[config.mk]
export PLATFORM = ihp-sg13g2
export DESIGN_NAME = lfo_scheduler
export DESIGN_NICKNAME = d
export VERILOG_FILES = /design/src/rtl/lfo_scheduler.sv
export SDC_FILE = /design/constraint.sdc
export NUM_CORES = 1
export LEC_CHECK = 0
export BUFFER_PORTS_ARGS = -buffer_cell sg13g2_buf_2
export CORE_MARGIN = 24
export CORE_UTILIZATION = 35
export DETAILED_ROUTE_END_ITERATION = 12
export PLACE_DENSITY_LB_ADDON = 0.05
export RECOVER_POWER = 25
export SYNTH_ARGS = -nofsm -noshare
export SYNTH_HDL_FRONTEND = slang
export SYNTH_SLANG_ARGS = --single-unit
[constraint.sdc]
create_clock -name CK -period 2.3 [get_ports CK]
set_input_delay 0 -clock CK [delete_from_list [all_inputs] [get_ports CK]]
set_output_delay 0 -clock CK [all_outputs]
set_load 0.02 [all_outputs]
[src/rtl/lfo_scheduler.sv]
// Shared 8-bit triangle LFO datapath time-multiplexed over CHANNELS voices, one channel per CK after SYNC.
// Optional per-channel restart input KEYON is enabled by defining LFO_KEYON_EN.
module lfo_scheduler #(
  parameter int CHANNELS = 8,
  parameter int RATE_W   = 8
) (
  input  logic                CK,
  input  logic                nRES,
  input  logic                SYNC,
  input  logic                nWR,
  input  logic [3:0]          ADDR,
  input  logic [7:0]          PIN_DB_IN,
`ifdef LFO_KEYON_EN
  input  logic [CHANNELS-1:0] KEYON,
`endif
  output logic                LFO_VLD,
  output logic [2:0]          LFO_CH,
  output logic [7:0]          LFO_VAL,
  output logic                BUSY,
  output logic                OVERRUN
);

  typedef enum logic {IDLE, SCAN} state_t;

  state_t            state;
  logic [2:0]        ptr;
  logic [7:0]        value [CHANNELS];
  logic [CHANNELS-1:0] dir;
  logic [RATE_W-1:0] presc [CHANNELS];
  logic [7:0]        limit [CHANNELS];
  logic [RATE_W-1:0] rate  [CHANNELS];

  logic [7:0]        nxt_val;
  logic              nxt_dir;
  logic [RATE_W-1:0] nxt_presc;
  logic [2:0]        wr_ch;
  logic              wr_ok;

  // Direction is decided first, then the value moves one step along it.
  function automatic logic [8:0] lfo_step(input logic [7:0] v, input logic d,
                                          input logic [7:0] lim);
    logic nd;
    nd = d;
    if (v >= lim)
      nd = 1'b1;
    else if (v == 8'd0)
      nd = 1'b0;
    return {nd, (nd ? v - 8'd1 : v + 8'd1)};
  endfunction

  assign BUSY  = (state == SCAN);
  assign wr_ch = ADDR[3:1];
  assign wr_ok = !nWR && (32'(wr_ch) < CHANNELS);

  always_comb begin
    nxt_val   = value[ptr];
    nxt_dir   = dir[ptr];
    nxt_presc = presc[ptr];
`ifdef LFO_KEYON_EN
    if (KEYON[ptr]) begin
      nxt_val   = '0;
      nxt_dir   = 1'b0;
      nxt_presc = '0;
    end else
`endif
    if (limit[ptr] == 8'd0) begin
      nxt_val   = '0;
      nxt_dir   = 1'b0;
      nxt_presc = '0;
    end else if (presc[ptr] == rate[ptr]) begin
      nxt_presc          = '0;
      {nxt_dir, nxt_val} = lfo_step(value[ptr], dir[ptr], limit[ptr]);
    end else begin
      nxt_presc = presc[ptr] + 1'b1;
    end
  end

  // Channel state and config; a write racing the update lands after it.
  always_ff @(posedge CK or negedge nRES) begin
    if (!nRES) begin
      dir <= '0;
      for (int i = 0; i < CHANNELS; i++) begin
        value[i] <= '0;
        presc[i] <= '0;
        limit[i] <= '0;
        rate[i]  <= '0;
      end
    end else begin
      for (int i = 0; i < CHANNELS; i++) begin
        if (state == SCAN && ptr == 3'(i)) begin
          value[i] <= nxt_val;
          dir[i]   <= nxt_dir;
          presc[i] <= nxt_presc;
        end
        if (wr_ok && wr_ch == 3'(i)) begin
          if (ADDR[0])
            rate[i] <= RATE_W'(PIN_DB_IN);
          else
            limit[i] <= PIN_DB_IN;
        end
      end
    end
  end

  always_ff @(posedge CK or negedge nRES) begin
    if (!nRES) begin
      state   <= IDLE;
      ptr     <= '0;
      LFO_VLD <= 1'b0;
      LFO_CH  <= '0;
      LFO_VAL <= '0;
      OVERRUN <= 1'b0;
    end else begin
      LFO_VLD <= 1'b0;
      case (state)
        IDLE: begin
          if (SYNC) begin
            state <= SCAN;
            ptr   <= '0;
          end
        end
        SCAN: begin
          LFO_VLD <= 1'b1;
          LFO_CH  <= ptr;
          LFO_VAL <= nxt_val;
          if (SYNC)
            OVERRUN <= 1'b1;
          if (ptr == 3'(CHANNELS - 1))
            state <= IDLE;
          else
            ptr <= ptr + 3'd1;
        end
        default: state <= IDLE;
      endcase
    end
  end

endmodule

# After elaboration in Yosys (flattened, before gate mapping)
# Cells that the tools add are included.
totals:
  regBits: 281
  in_bits: 16
op_classes:
  add_sub_neg: 4
  magnitude_cmp: 3
  eq_ne: 17
  muxes: 32
  bitwise_logic: 3
  reduce_logical: 39
op_table:
  columns: ["op", "n"]
  rows:
  - ["$mux W8", 13]
  - ["$bmux W8 S3", 4]
  - ["$reduce_and A2 Y1", 18]
  - ["$eq A3 B3 Y1 const B", 8]
  - ["$add A8 B1 Y8 const B", 2]
  - ["$logic_and A1 B1 Y1", 16]
  - ["$logic_not A8 Y1", 2]
  - ["$eq A3 B2 Y1 const B", 4]
  - ["$mux W1", 10]
  - ["$eq A8 B8 Y1", 1]
  - ["$ge A8 B8 Y1", 1]
  - ["$sub A8 B1 Y8 const B", 1]
  - ["$eq A3 B1 Y1 const B", 2]
  - ["$logic_not A3 Y1", 2]
  - ["$mux W3", 2]
  - ["$pmux W3 S2", 1]
  - ["$ge A4 B4 Y1 const B", 1]
  - ["$lt A3 B4 Y1 const B", 1]
  - ["$ne A2 B2 Y1 const B", 2]
  - ["$not A3 Y4", 1]
  - ["$add A3 B1 Y3 const B", 1]
  - ["$bmux W1 S3", 1]
  - ["$not A1 Y1", 2]
  - ["$pmux W1 S2", 1]
  - ["$logic_not A1 Y1", 1]

# Logic depth before layout (Yosys ltp)
# Gate-level depths: netlist (run 1).
logic_depth:
  depth_word: 12
  ltp_mapped: 17
  ltp_nobuf: 10

# Worst setup path before layout (run 1)
# No wires, ideal clock.
synth_path:
  path_type: "register to register"
  start: "reg ptr[0]"
  end: "reg value[15] (netlist name)"
  setup_ns: 0.122
  t_arrival_ns: 1.872
  required_ns: 2.178
  path_slack_ns: 0.306
  path_stages_with_launch: 16
  path_buffers: 5
  path_cell_list: "dfrbpq_1 > buf_16 > buf_16 > mux4_1 > mux2_2 > xor2_1 > nor4_2 > nand4_1 > buf_2 > or3_1 > nor3_2 > mux2_2 > buf_8 > buf_16 > nand4_1 > nand3_1"
synth_via:
  elab_chain_cells: 12
  elab_cells_between_ends: 30
  cone_classes: "add/sub: 2; order compare: 1; eq/ne: 2; mux: 21; bitwise: 1; reduce/logical: 3"
synth_rtl:
  columns: ["element", "line_no", "rtl"]
  rows:
  - ["from (decl)", "26", "logic [2:0] ptr;"]
  - ["from (signal assigned)", "131", "ptr <= ptr + 3'd1;"]
  - ["parallel branches: the longest is 12 deep, another holds $ge A8 B8 Y1", null, null]
  - ["to (signal, indexed assignment)", "91", "value[i] <= nxt_val;"]
  - ["to (decl)", "27", "logic [7:0] value [CHANNELS];"]
# Parallel ways; which one is timed is not known. The select of a mux whose other input is x is not followed.
# A chain may end at the register's enable or synchronous reset.

# Final worst setup path (run 1)
layout_path:
  start: "reg ptr[0]"
  end: "reg value[55] (netlist name)"
# The elaborated chain is that of the path after synthesis.

==> impl_metrics.csv, run 1 <==
group,metric,value,unit
clocking,max-clock-path-buffers,3,
worst_setup_path,crit_chain,"buf_8 -> buf_16 -> buf_16 -> buf_16 -> mux4_1 -> mux2_2 -> xor2_1 -> nor4_2 -> nand4_1 -> buf_2 -> or3_1 -> nor3_2 -> mux2_2 -> buf_4 -> nand4_1 -> nand3_1",
yosys,ys_seq_area_share,50.1,%
timing,worst_slew_margin_rel,80.2,%
clocking,cts_tree,"done",
timing,drv_slew,0,
clocking,htree_levels,3,
timing,min_period,2.31,ns
clocking,cts_root_buf,"buf_16",
timing,rsz0062_at_grt,"yes",
worst_setup_path,start_kind,"register",
timing,hold_violations,0,
grt,grt_remaining_overflow,0,
drt,drt-total-wl,60100,um
floorplan,ios,30,
floorplan,die_y,328,um
pwr,powerDensity,702,mW/mm^2
status,violations,"negative setup slack",
worst_setup_path,path_common_cell,"buf_16",
grt,track_usage,7.29,%
floorplan,initial_core_util,35.6,%
yosys,synth.avg_cell_area,20.8,um^2
yosys,synthCells,1318,
placement,place_hpwl,45500,um
job,drv_cap,0,
clocking,cts.sinks,281,
worst_setup_path,crit_buf_inv,6,
grt,grt_pass1_vias,11513,
timing,drv_fanout,0,
yosys,syn-num-nets,1334,
pwr,power,22.4,mW
layout,diodes,0,
placement,io_buffers,29,
yosys,synth_warnings,1,
floorplan,rows,73,
placement,gp_congestion,0.481,
worst_setup_path,crit_family,"simple AND/OR/NAND/NOR gates",
worst_setup_path,path_depth,16,
drt,drt-vias-per-instance,6.73,
yosys,synth_seq_cells,281,
grt,antenna_found_initial,0,
floorplan,die_width,328,um
drt,first_iter_violations,413,
timing,setup_viol_count_final,1,
floorplan,core,0.0772,mm^2
worst_setup_path,slowest_stage,"mux4_1",
yosys,synthFlopType,"dfrbpq_1",
drt,avgRoutedWirePerCell,37.9,um
drt,drc,0,
worst_setup_path,critPathCaptureType,"register",
worst_hold_path,hold_depth,3,
layout,drive_above_1_share,13.7,%
layout,area_growth,16.4,%
yosys,yosys.cell_types.count,33,
drt,ant_nets,0,
drt,drt_first_pass_iters,4,
pwr,p_leak,3070,nW
worst_setup_path,worstPathArrival,2.46,ns
timing,whs,0.105,ns
drt,routed-via-count,10678,
worst_setup_path,slowest_delay,0.21,ns
status,status,"finished with violations",
timing,fin_crit_sh,100,%
floorplan,die-area,0.108,mm^2
clocking,clk_latency,0.28,ns
timing,setup_ws,-0.00550,ns
clocking,cts.clk_slew.worst_paths,0.03,ns
floorplan,tapCellCount,0,
worst_setup_path,crit_type,"reg2reg",
timing,worst_pin_slew,0.496,ns
timing,clock_skew,0.00938,ns
worst_hold_path,hold_class,"in2reg",
timing,fmax,0.434,GHz
grt,grt_pass1_wl,88900,um
layout,final_nets,1598,
clocking,cts_buffers,45,
pwr,peakVddDrop,15.1,mV
worst_setup_path,rr_worst_depth,16,
worst_setup_path,crit_required,2.45,ns
grt,grt_max_degree,9,
worst_setup_path,cp_max_fo,6,
yosys,netlist_area,0.0275,mm^2
[routing by layer]
layer   part of all wire, %  track usage, %  vias to the layer above  wire length, um
Metal2                   52            16.9                     5108            31100
Metal3                   47            12.5                       86            28400
Metal5                    0               0                        -                0
Metal1                    -               -                     5484                -
Metal4                 0.91          0.0830                        0              544
[layout make-up]
class	count	area (um^2)
clock buffer	50	2270
timing repair buffer	354	3900
multi-input combinational	877	11900
inverter	23	129
clock inverter	1	5.44
fill	4563	45300
sequential	281	13800
[synth_stat cells (15+ instances only)]
cell | number | area share [%]
and2_1 | 20 | 0.66
nand4_1 | 29 | 1.2
buf_2 | 15 | 0.50
inv_1 | 21 | 0.42
buf_1 | 84 | 2.2
nand3_1 | 109 | 3.6
buf_8 | 17 | 1.5
dfrbpq_1 | 281 | 50
mux4_1 | 63 | 8.7
a21oi_1 | 16 | 0.53
or3_1 | 23 | 1.1
mux2_1 | 218 | 14
nor2b_1 | 17 | 0.56
o21ai_1 | 63 | 2.1
nor3_1 | 17 | 0.56
nand2_1 | 132 | 3.5
nor2_1 | 46 | 1.2
or2_1 | 33 | 1.1
nand2b_1 | 34 | 1.1
[kinds of logic (layout without fill, tap and decap cells)]
logic type / after synthesis / after routing / synth area share, %
AND/OR/NAND/NOR: 480 / 480 / 15.5
multiplexers: 285 / 285 / 23.4
flip-flops: 281 / 281 / 50.1
buffers and inverters: 160 / 428 / 6.77
AO/OA/AOI/OAI: 98 / 98 / 3.41
XOR/XNOR: 14 / 14 / 0.740
[power by group]
group	internal [mW]	switching, mW
clock network	3.16	1.58
registers	8.47	0.481
logic	4.69	4.02
total	16.3	6.08
[flip-flops by register name, indices dropped and copies added, names as in the netlist]
name	flops
rate	64
LFO_CH	3
presc	64
value	64
LFO_VAL	8
OVERRUN	1
LFO_VLD	1
BUSY	1
limit	64
dir	8
ptr	3
[layout by cell type, fill, tap and decap left out, drive strengths merged, types with 29 or more instances in the layout]
cell    instances
buf           396
dfrbpq        281
mux2          222
mux4           63
nand2         132
nand2b         34
nand3         109
nand4          29
nor2           48
o21ai          63
or2            33
[timing repair]
action / in CTS / in global routing
setup buffers: 8 / 14
hold endpoints to repair: 14 / 0
hold buffers: 8 / 0
resized for setup: 32 / 36
endpoints found under the setup margin: 144 / 87
pin swaps: 6 / 23
[worst register-to-register path: cells and delay by family (launching register included)]
kind          cells  stage delay, ns
xor+xnor          1            0.12
buf+inv           6            0.57
flops             1            0.19
mux               3            0.56
simple gates      6            0.74
[worst paths after layout]
| path | slack, ns | endpoint | from |
|---|---|---|---|
| min in group asynchronous | 0.18 | presc[52] | nRES |
| min | 0.11 | rate[24] | PIN_DB_IN[0] |
| min reg2reg | 0.28 | presc[49] | presc[49] |
| max | -0.005 | value[55] | ptr[0] |
| max reg2reg | -0.005 | value[55] | ptr[0] |
| max in group asynchronous | 1.25 | presc[6] | nRES |
[stage by stage]
stage	std cells	TNS [ns]	util, %	cell area [um^2]	setup WS [ns]
4_1_cts	1573	0	41.0	31700	0.00328
6_report	1586	-0.00550	41.4	31900	-0.00550
5_1_grt	1586	-2.98	41.4	31900	-0.117
3_3_place_gp	1505	-6.73	37.5	29000	-0.170
3_5_place_dp	1506	-48.76	37.5	29000	-0.525
2_1_floorplan	1318	0	-	27500	0.306
No activity file was read; power rests on OpenSTA's default activity.
==> run 2, diff against run 1 <==
--- a/config.mk
+++ b/config.mk
@@ -6,8 +6,9 @@
 export NUM_CORES = 1
 export LEC_CHECK = 0
 export BUFFER_PORTS_ARGS = -buffer_cell sg13g2_buf_2
-export CORE_MARGIN = 24
+export CORE_MARGIN = 20
 export CORE_UTILIZATION = 35
+export CTS_CLUSTER_DIAMETER = 60
 export DETAILED_ROUTE_END_ITERATION = 12
 export PLACE_DENSITY_LB_ADDON = 0.05
 export RECOVER_POWER = 25
==> run 2 against run 1 <==
Net effect: the flow now finishes without violations; critical path type unchanged; core utilization increased by 0.54 points; cell count increased by 1.7%; clock power increased by 21%; maximum frequency increased by 4.5%; global-route usage increased by 0.49 points.
==> impl_metrics.csv, run 2 (synthesis gave the netlist of run 1 again) <==
group,metric,value,unit
clocking,htree_levels,3,
drt,drt_first_pass_iters,4,
timing,worst_slew_margin_rel,71.3,%
timing,drv_fanout,0,
placement,io_buffers,29,
grt,grt_pass1_vias,11462,
worst_setup_path,crit_buf_inv,5,
drt,drt-vias-per-instance,6.60,
worst_setup_path,worstPathArrival,2.36,ns
worst_hold_path,hold_class,"in2reg",
worst_setup_path,start_kind,"register",
worst_setup_path,crit_type,"reg2reg",
worst_setup_path,slowest_delay,0.23,ns
timing,hold_violations,0,
grt,track_usage,7.78,%
pwr,powerDensity,713,mW/mm^2
clocking,cts.clk_slew.worst_paths,0.02,ns
drt,first_iter_violations,477,
grt,antenna_found_initial,0,
layout,area_growth,17.9,%
pwr,peakVddDrop,11.6,mV
status,status,"finished, final reports clean",
layout,fin_area,0.0324,mm^2
worst_setup_path,slowest_stage,"mux4_1",
pwr,p_leak,3050,nW
worst_setup_path,cp_max_fo,8,
layout,final_core_utilization,41.9,%
placement,placed_area,0.0290,mm^2
clocking,cts_buffers,54,
clocking,cts_root_buf,"buf_16",
floorplan,die-area,0.102,mm^2
timing,fmax,0.453,GHz
timing,rsz0062_at_grt,"yes",
worst_setup_path,path_common_cell,"buf_8",
floorplan,die_y,320,um
layout,layout_common_cells,"dfrbpq_1 (280), buf_1 (214), mux2_1 (206), nand2_1 (131), nand3_1 (109)",
floorplan,tapCellCount,0,
drt,avgRoutedWirePerCell,37.6,um
timing,setup_tns,0,ns
job,drv_cap,0,
clocking,clk_latency,0.28,ns
worst_setup_path,crit_chain,"buf_8 -> buf_8 -> mux4_1 -> mux2_2 -> or4_1 -> nand2b_1 -> o21ai_1 -> o21ai_1 -> a21o_1 -> buf_8 -> mux2_1 -> xnor2_1 -> buf_2 -> buf_8 -> o21ai_1",
placement,pre_cts_slack,0.0212,ns
floorplan,initial_core_util,35.6,%
drt,routed-via-count,10653,
floorplan,core,0.0772,mm^2
timing,setup_ws,0.0936,ns
timing,clock_skew,0.00896,ns
layout,final_nets,1598,
drt,drc,0,
grt,grt_remaining_overflow,0,
timing,setup_viol_count_final,0,
floorplan,die_width,320,um
layout,fillers,4537,
placement,gp_congestion,0.481,
drt,drt-total-wl,60700,um
drt,ant_nets,0,
grt,grt_pass1_wl,89700,um
worst_setup_path,crit_required,2.45,ns
grt,grt_max_degree,9,
placement,place_hpwl,44900,um
layout,drive_above_1_share,14.6,%
timing,worst_pin_slew,0.719,ns
clocking,cts_tree,"done",
clocking,max-clock-path-buffers,3,
clocking,cts.sinks,281,
worst_setup_path,critPathCaptureType,"register",
floorplan,ios,30,
layout,layout_commonest_cell,"dfrbpq_1",
pwr,power,23.1,mW
timing,fin_crit_sh,95.9,%
floorplan,rows,73,
timing,drv_slew,0,
timing,min_period,2.21,ns
worst_setup_path,crit_family,"multiplexers",
layout,diodes,0,
-- run 2: cell count changes in the layout (fill, tap and decap cells not counted), moves of 2 or more --
cell,delta
a21oi_1,-3
buf_8,-9
mux2_1,+3
buf_4,+2
mux2_2,-3
dlygate4sd3_1,-5
buf_16,+10
inv_1,+10
inv_4,+5
buf_1,+2
inv_2,+7
buf_2,+5
a21oi_2,+3
-- run 2: cell type report --
type,instances,area [um^2],area share (%)
clock buffer,64,2820,8.70
clock inverter,23,165,0.510
inverter,23,129,0.398
multi-input combinational,877,11900,36.7
sequential,281,13800,42.5
timing repair buffer,345,3600,11.1
-- run 2: repair_timing --
| item | CTS | global route |
|---|---|---|
| gates cloned | 0 | 0 |
| hold endpoints to repair | 11 | 0 |
| setup endpoints to repair | 1 | 79 |
| hold buffers | 3 | 0 |
| setup buffers | 2 | 12 |
| pin swaps | 0 | 36 |
| gates resized for setup | 2 | 43 |
-- run 2: per-layer routing --
| layer | vias to the layer above | routed length [um] | track usage [%] |
|---|---|---|---|
| Metal1 | 5523 | - | - |
| Metal3 | 75 | 28500 | 13.2 |
| Metal4 | 0 | 561 | 0 |
| Metal5 | - | 0 | 0 |
| Metal2 | 5055 | 31600 | 18.4 |
-- run 2: tightest hold or removal path, delay by kind of cell --
family / cells / cell delay (ns)
buffers and inverters: 2 / 0.19
muxes: 1 / 0.14
-- run 2: power breakdown --
part           switching, mW  total, mW  internal, mW
Combinational           3.93       8.36          4.44
Clock                   1.80       5.76          3.96
Sequential             0.475       8.95          8.47
Total                   6.20       23.1          16.9
-- run 2: final timing paths --
path / cells after the start / to / from / slack [ns]
worst max-delay path: 15 / value[42] / ptr[0] / 0.09
worst min-delay path: 3 / limit[1] / PIN_DB_IN[1] / 0.09
worst max register to register: 15 / value[42] / ptr[0] / 0.09
worst min register to register: 2 / presc[43] / presc[43] / 0.28
max in group asynchronous: 5 / presc[28] / nRES / 1.25
min in group asynchronous: 2 / rate[33] / nRES / 0.35
-- run 2: per-stage QoR --
step,instances,hold slack (ns)
2_1_floorplan,1318,0.0970
3_3_place_gp,1511,0.229
3_5_place_dp,1511,0.224
4_1_cts,1603,0.0466
5_1_grt,1613,0.0700
6_report,1613,0.0932
==> run 3, diff against run 2 <==
==> constraint.sdc (replaced) <==
create_clock -name CK -period 1.9 [get_ports CK]
set_input_delay 0 -clock CK [delete_from_list [all_inputs] [get_ports CK]]
set_output_delay 0 -clock CK [all_outputs]
set_load 0.02 [all_outputs]
==> run 3 against run 2 <==
Net effect: register-to-register slack got worse by 0.45 ns; sequential power is 21% higher; design area increased by 3.0%; largest power group unchanged; the run now ends with negative setup slack unresolved; cell count increased by 6.8%; clock skew rose by 0.0018 ns; combinational power rose by 23%; via count rose by 3.6%; wire length decreased by 0.75%; setup slack worse by 0.45 ns; worst hold slack lost 0.00062 ns; die area unchanged; core utilization rose by 1.3 points.
==> impl_metrics.csv, run 3 (synthesis gave the netlist of run 1 again) <==
group,metric,value,unit
status,status,"finished with violations",
status,violations,"negative setup slack",
worst_setup_path,r2r_setup_slack,-0.35,ns
drt,avgRoutedWirePerCell,35.0,um
grt,grt_pass1_wl,90800,um
layout,layout_commonest_cell,"buf_1",
placement,gp_congestion,0.476,
floorplan,rows,73,
timing,setup_tns,-28.30,ns
layout,final_nets,1711,
worst_setup_path,worstPathArrival,2.39,ns
clocking,clk_latency,0.28,ns
layout,diodes,0,
clocking,cts.clk_slew.worst_paths,0.03,ns
layout,final_cells,1723,
timing,hold_violations,0,
drt,drt-total-wl,60200,um
drt,ant_nets,0,
grt,antenna_found_initial,0,
job,drv_cap,0,
worst_setup_path,crit_required,2.04,ns
timing,fin_crit_sh,119,%
worst_setup_path,crit_buf_inv,3,
worst_setup_path,slowest_stage,"dfrbpq_2",
grt,metal4_usage,0,%
layout,fin_area,0.0333,mm^2
timing,setup_viol_count_final,144,
worst_setup_path,crit_family,"multiplexers",
grt,grt_pass1_vias,12083,
grt,grt_max_degree,9,
placement,place_hpwl,45000,um
clocking,cts_buffers,53,
worst_setup_path,critPathCaptureType,"register",
timing,rsz0062_at_grt,"yes",
timing,drv_fanout,0,
layout,drive_above_1_share,15.4,%
placement,placed_area,0.0298,mm^2
timing,min_period,2.25,ns
worst_setup_path,start_kind,"register",
layout,fillers,4571,
clocking,cts_root_buf,"buf_16",
floorplan,tapCellCount,0,
grt,top_usage_layer,"Metal2",
timing,whs,0.0926,ns
timing,drv_slew,0,
worst_setup_path,path_common_cell,"o21ai_1",
worst_setup_path,r2r-end,"value[46]",
worst_hold_path,hold_path_end,"rate[20]",
placement,pre_cts_slack,-0.397,ns
worst_hold_path,hp-start,"ADDR[2]",
grt,grt_remaining_overflow,0,
drt,drt_first_pass_iters,4,
placement,placed_cells,1615,
floorplan,core,0.0772,mm^2
clocking,max-clock-path-buffers,3,
layout,area_growth,21.4,%
worst_setup_path,slowest_delay,0.26,ns
worst_setup_path,r2r-start,"ptr[0]",
grt,track_usage,7.79,%
placement,io_buffers,29,
drt,first_iter_violations,385,
layout,layout_common_cells,"buf_1 (292), dfrbpq_1 (278), mux2_1 (208), nand2_1 (131), nand3_1 (109)",
clocking,cts.sinks,281,
floorplan,die_y,320,um
worst_setup_path,crit_chain,"buf_2 -> mux4_1 -> mux2_2 -> or4_1 -> nand2b_1 -> o21ai_1 -> o21ai_1 -> a21o_2 -> buf_1 -> mux2_2 -> buf_8 -> mux2_1 -> o21ai_1",
worst_setup_path,rr_worst_depth,13,
floorplan,ios,30,
grt,use_metal3,13.5,%
layout,final_core_utilization,43.2,%
drt,routed-via-count,11036,
clocking,htree_levels,3,
worst_setup_path,crit_type,"reg2reg",
floorplan,die-area,0.102,mm^2
grt,grt_use_metal2,18.0,%
drt,drc,0,
worst_hold_path,hold_depth,4,
floorplan,initial_core_util,35.6,%
drt,drt-vias-per-instance,6.41,
pwr,power,28.2,mW
timing,worst_slew_margin_rel,82.9,%
timing,clock_skew,0.0107,ns
worst_hold_path,hold_class,"in2reg",
pwr,p_leak,2980,nW
worst_setup_path,cp_max_fo,8,
timing,setup_ws,-0.353,ns
timing,worst_pin_slew,0.428,ns
floorplan,die_width,320,um
pwr,powerDensity,845,mW/mm^2
pwr,peakVddDrop,12.6,mV
timing,fmax,0.444,GHz
clocking,cts_tree,"done",
[run 3: what timing repair did]
item	CTS	global route
endpoints found under the setup margin	144	144
hold buffers	9	0
pin swaps	21	16
endpoints found under the hold margin	23	0
gates resized for setup	55	6
setup buffers	13	4
[run 3: worst register-to-register path: stages (launching register included)]
cell	delay, ns
dfrbpq_2	0.26
buf_2	0.17
mux4_1	0.25
mux2_2	0.20
or4_1	0.20
nand2b_1	0.11
o21ai_1	0.10
o21ai_1	0.07
a21o_2	0.19
buf_1	0.10
mux2_2	0.17
buf_8	0.09
mux2_1	0.16
o21ai_1	0.04
[run 3: area by class of cell]
type | instances | area [um^2] | share of cell area, %
repair buffers | 459 | 4570 | 13.7
flip-flops and latches | 281 | 13800 | 41.3
clock inverters | 18 | 134 | 0.403
inverters | 23 | 132 | 0.397
clock buffers | 65 | 2860 | 8.58
multi-input cells | 877 | 11900 | 35.6
[run 3: worst max path at each step]
stage            from         end  cells past startpoint
2_1_floorplan  ptr[0]  LFO_VAL[4]                     15
3_3_place_gp   ptr[0]   value[62]                     13
3_5_place_dp   ptr[0]   value[14]                     13
4_1_cts        ptr[0]   value[62]                     13
5_1_grt        ptr[0]   value[23]                     13
6_report       ptr[0]   value[46]                     13
[run 3: where the power goes]
| part | switching [mW] | total [mW] | internal [mW] |
|---|---|---|---|
| Sequential | 0.588 | 10.8 | 10.3 |
| Clock | 2.15 | 7.02 | 4.86 |
| Combinational | 4.78 | 10.3 | 5.53 |
| Total | 7.53 | 28.2 | 20.7 |
[run 3: layer usage]
metal	vias to the layer above	wire length (um)
Metal5	-	3
Metal4	2	582
Metal3	86	28800
Metal2	5214	30900
Metal1	5734	-
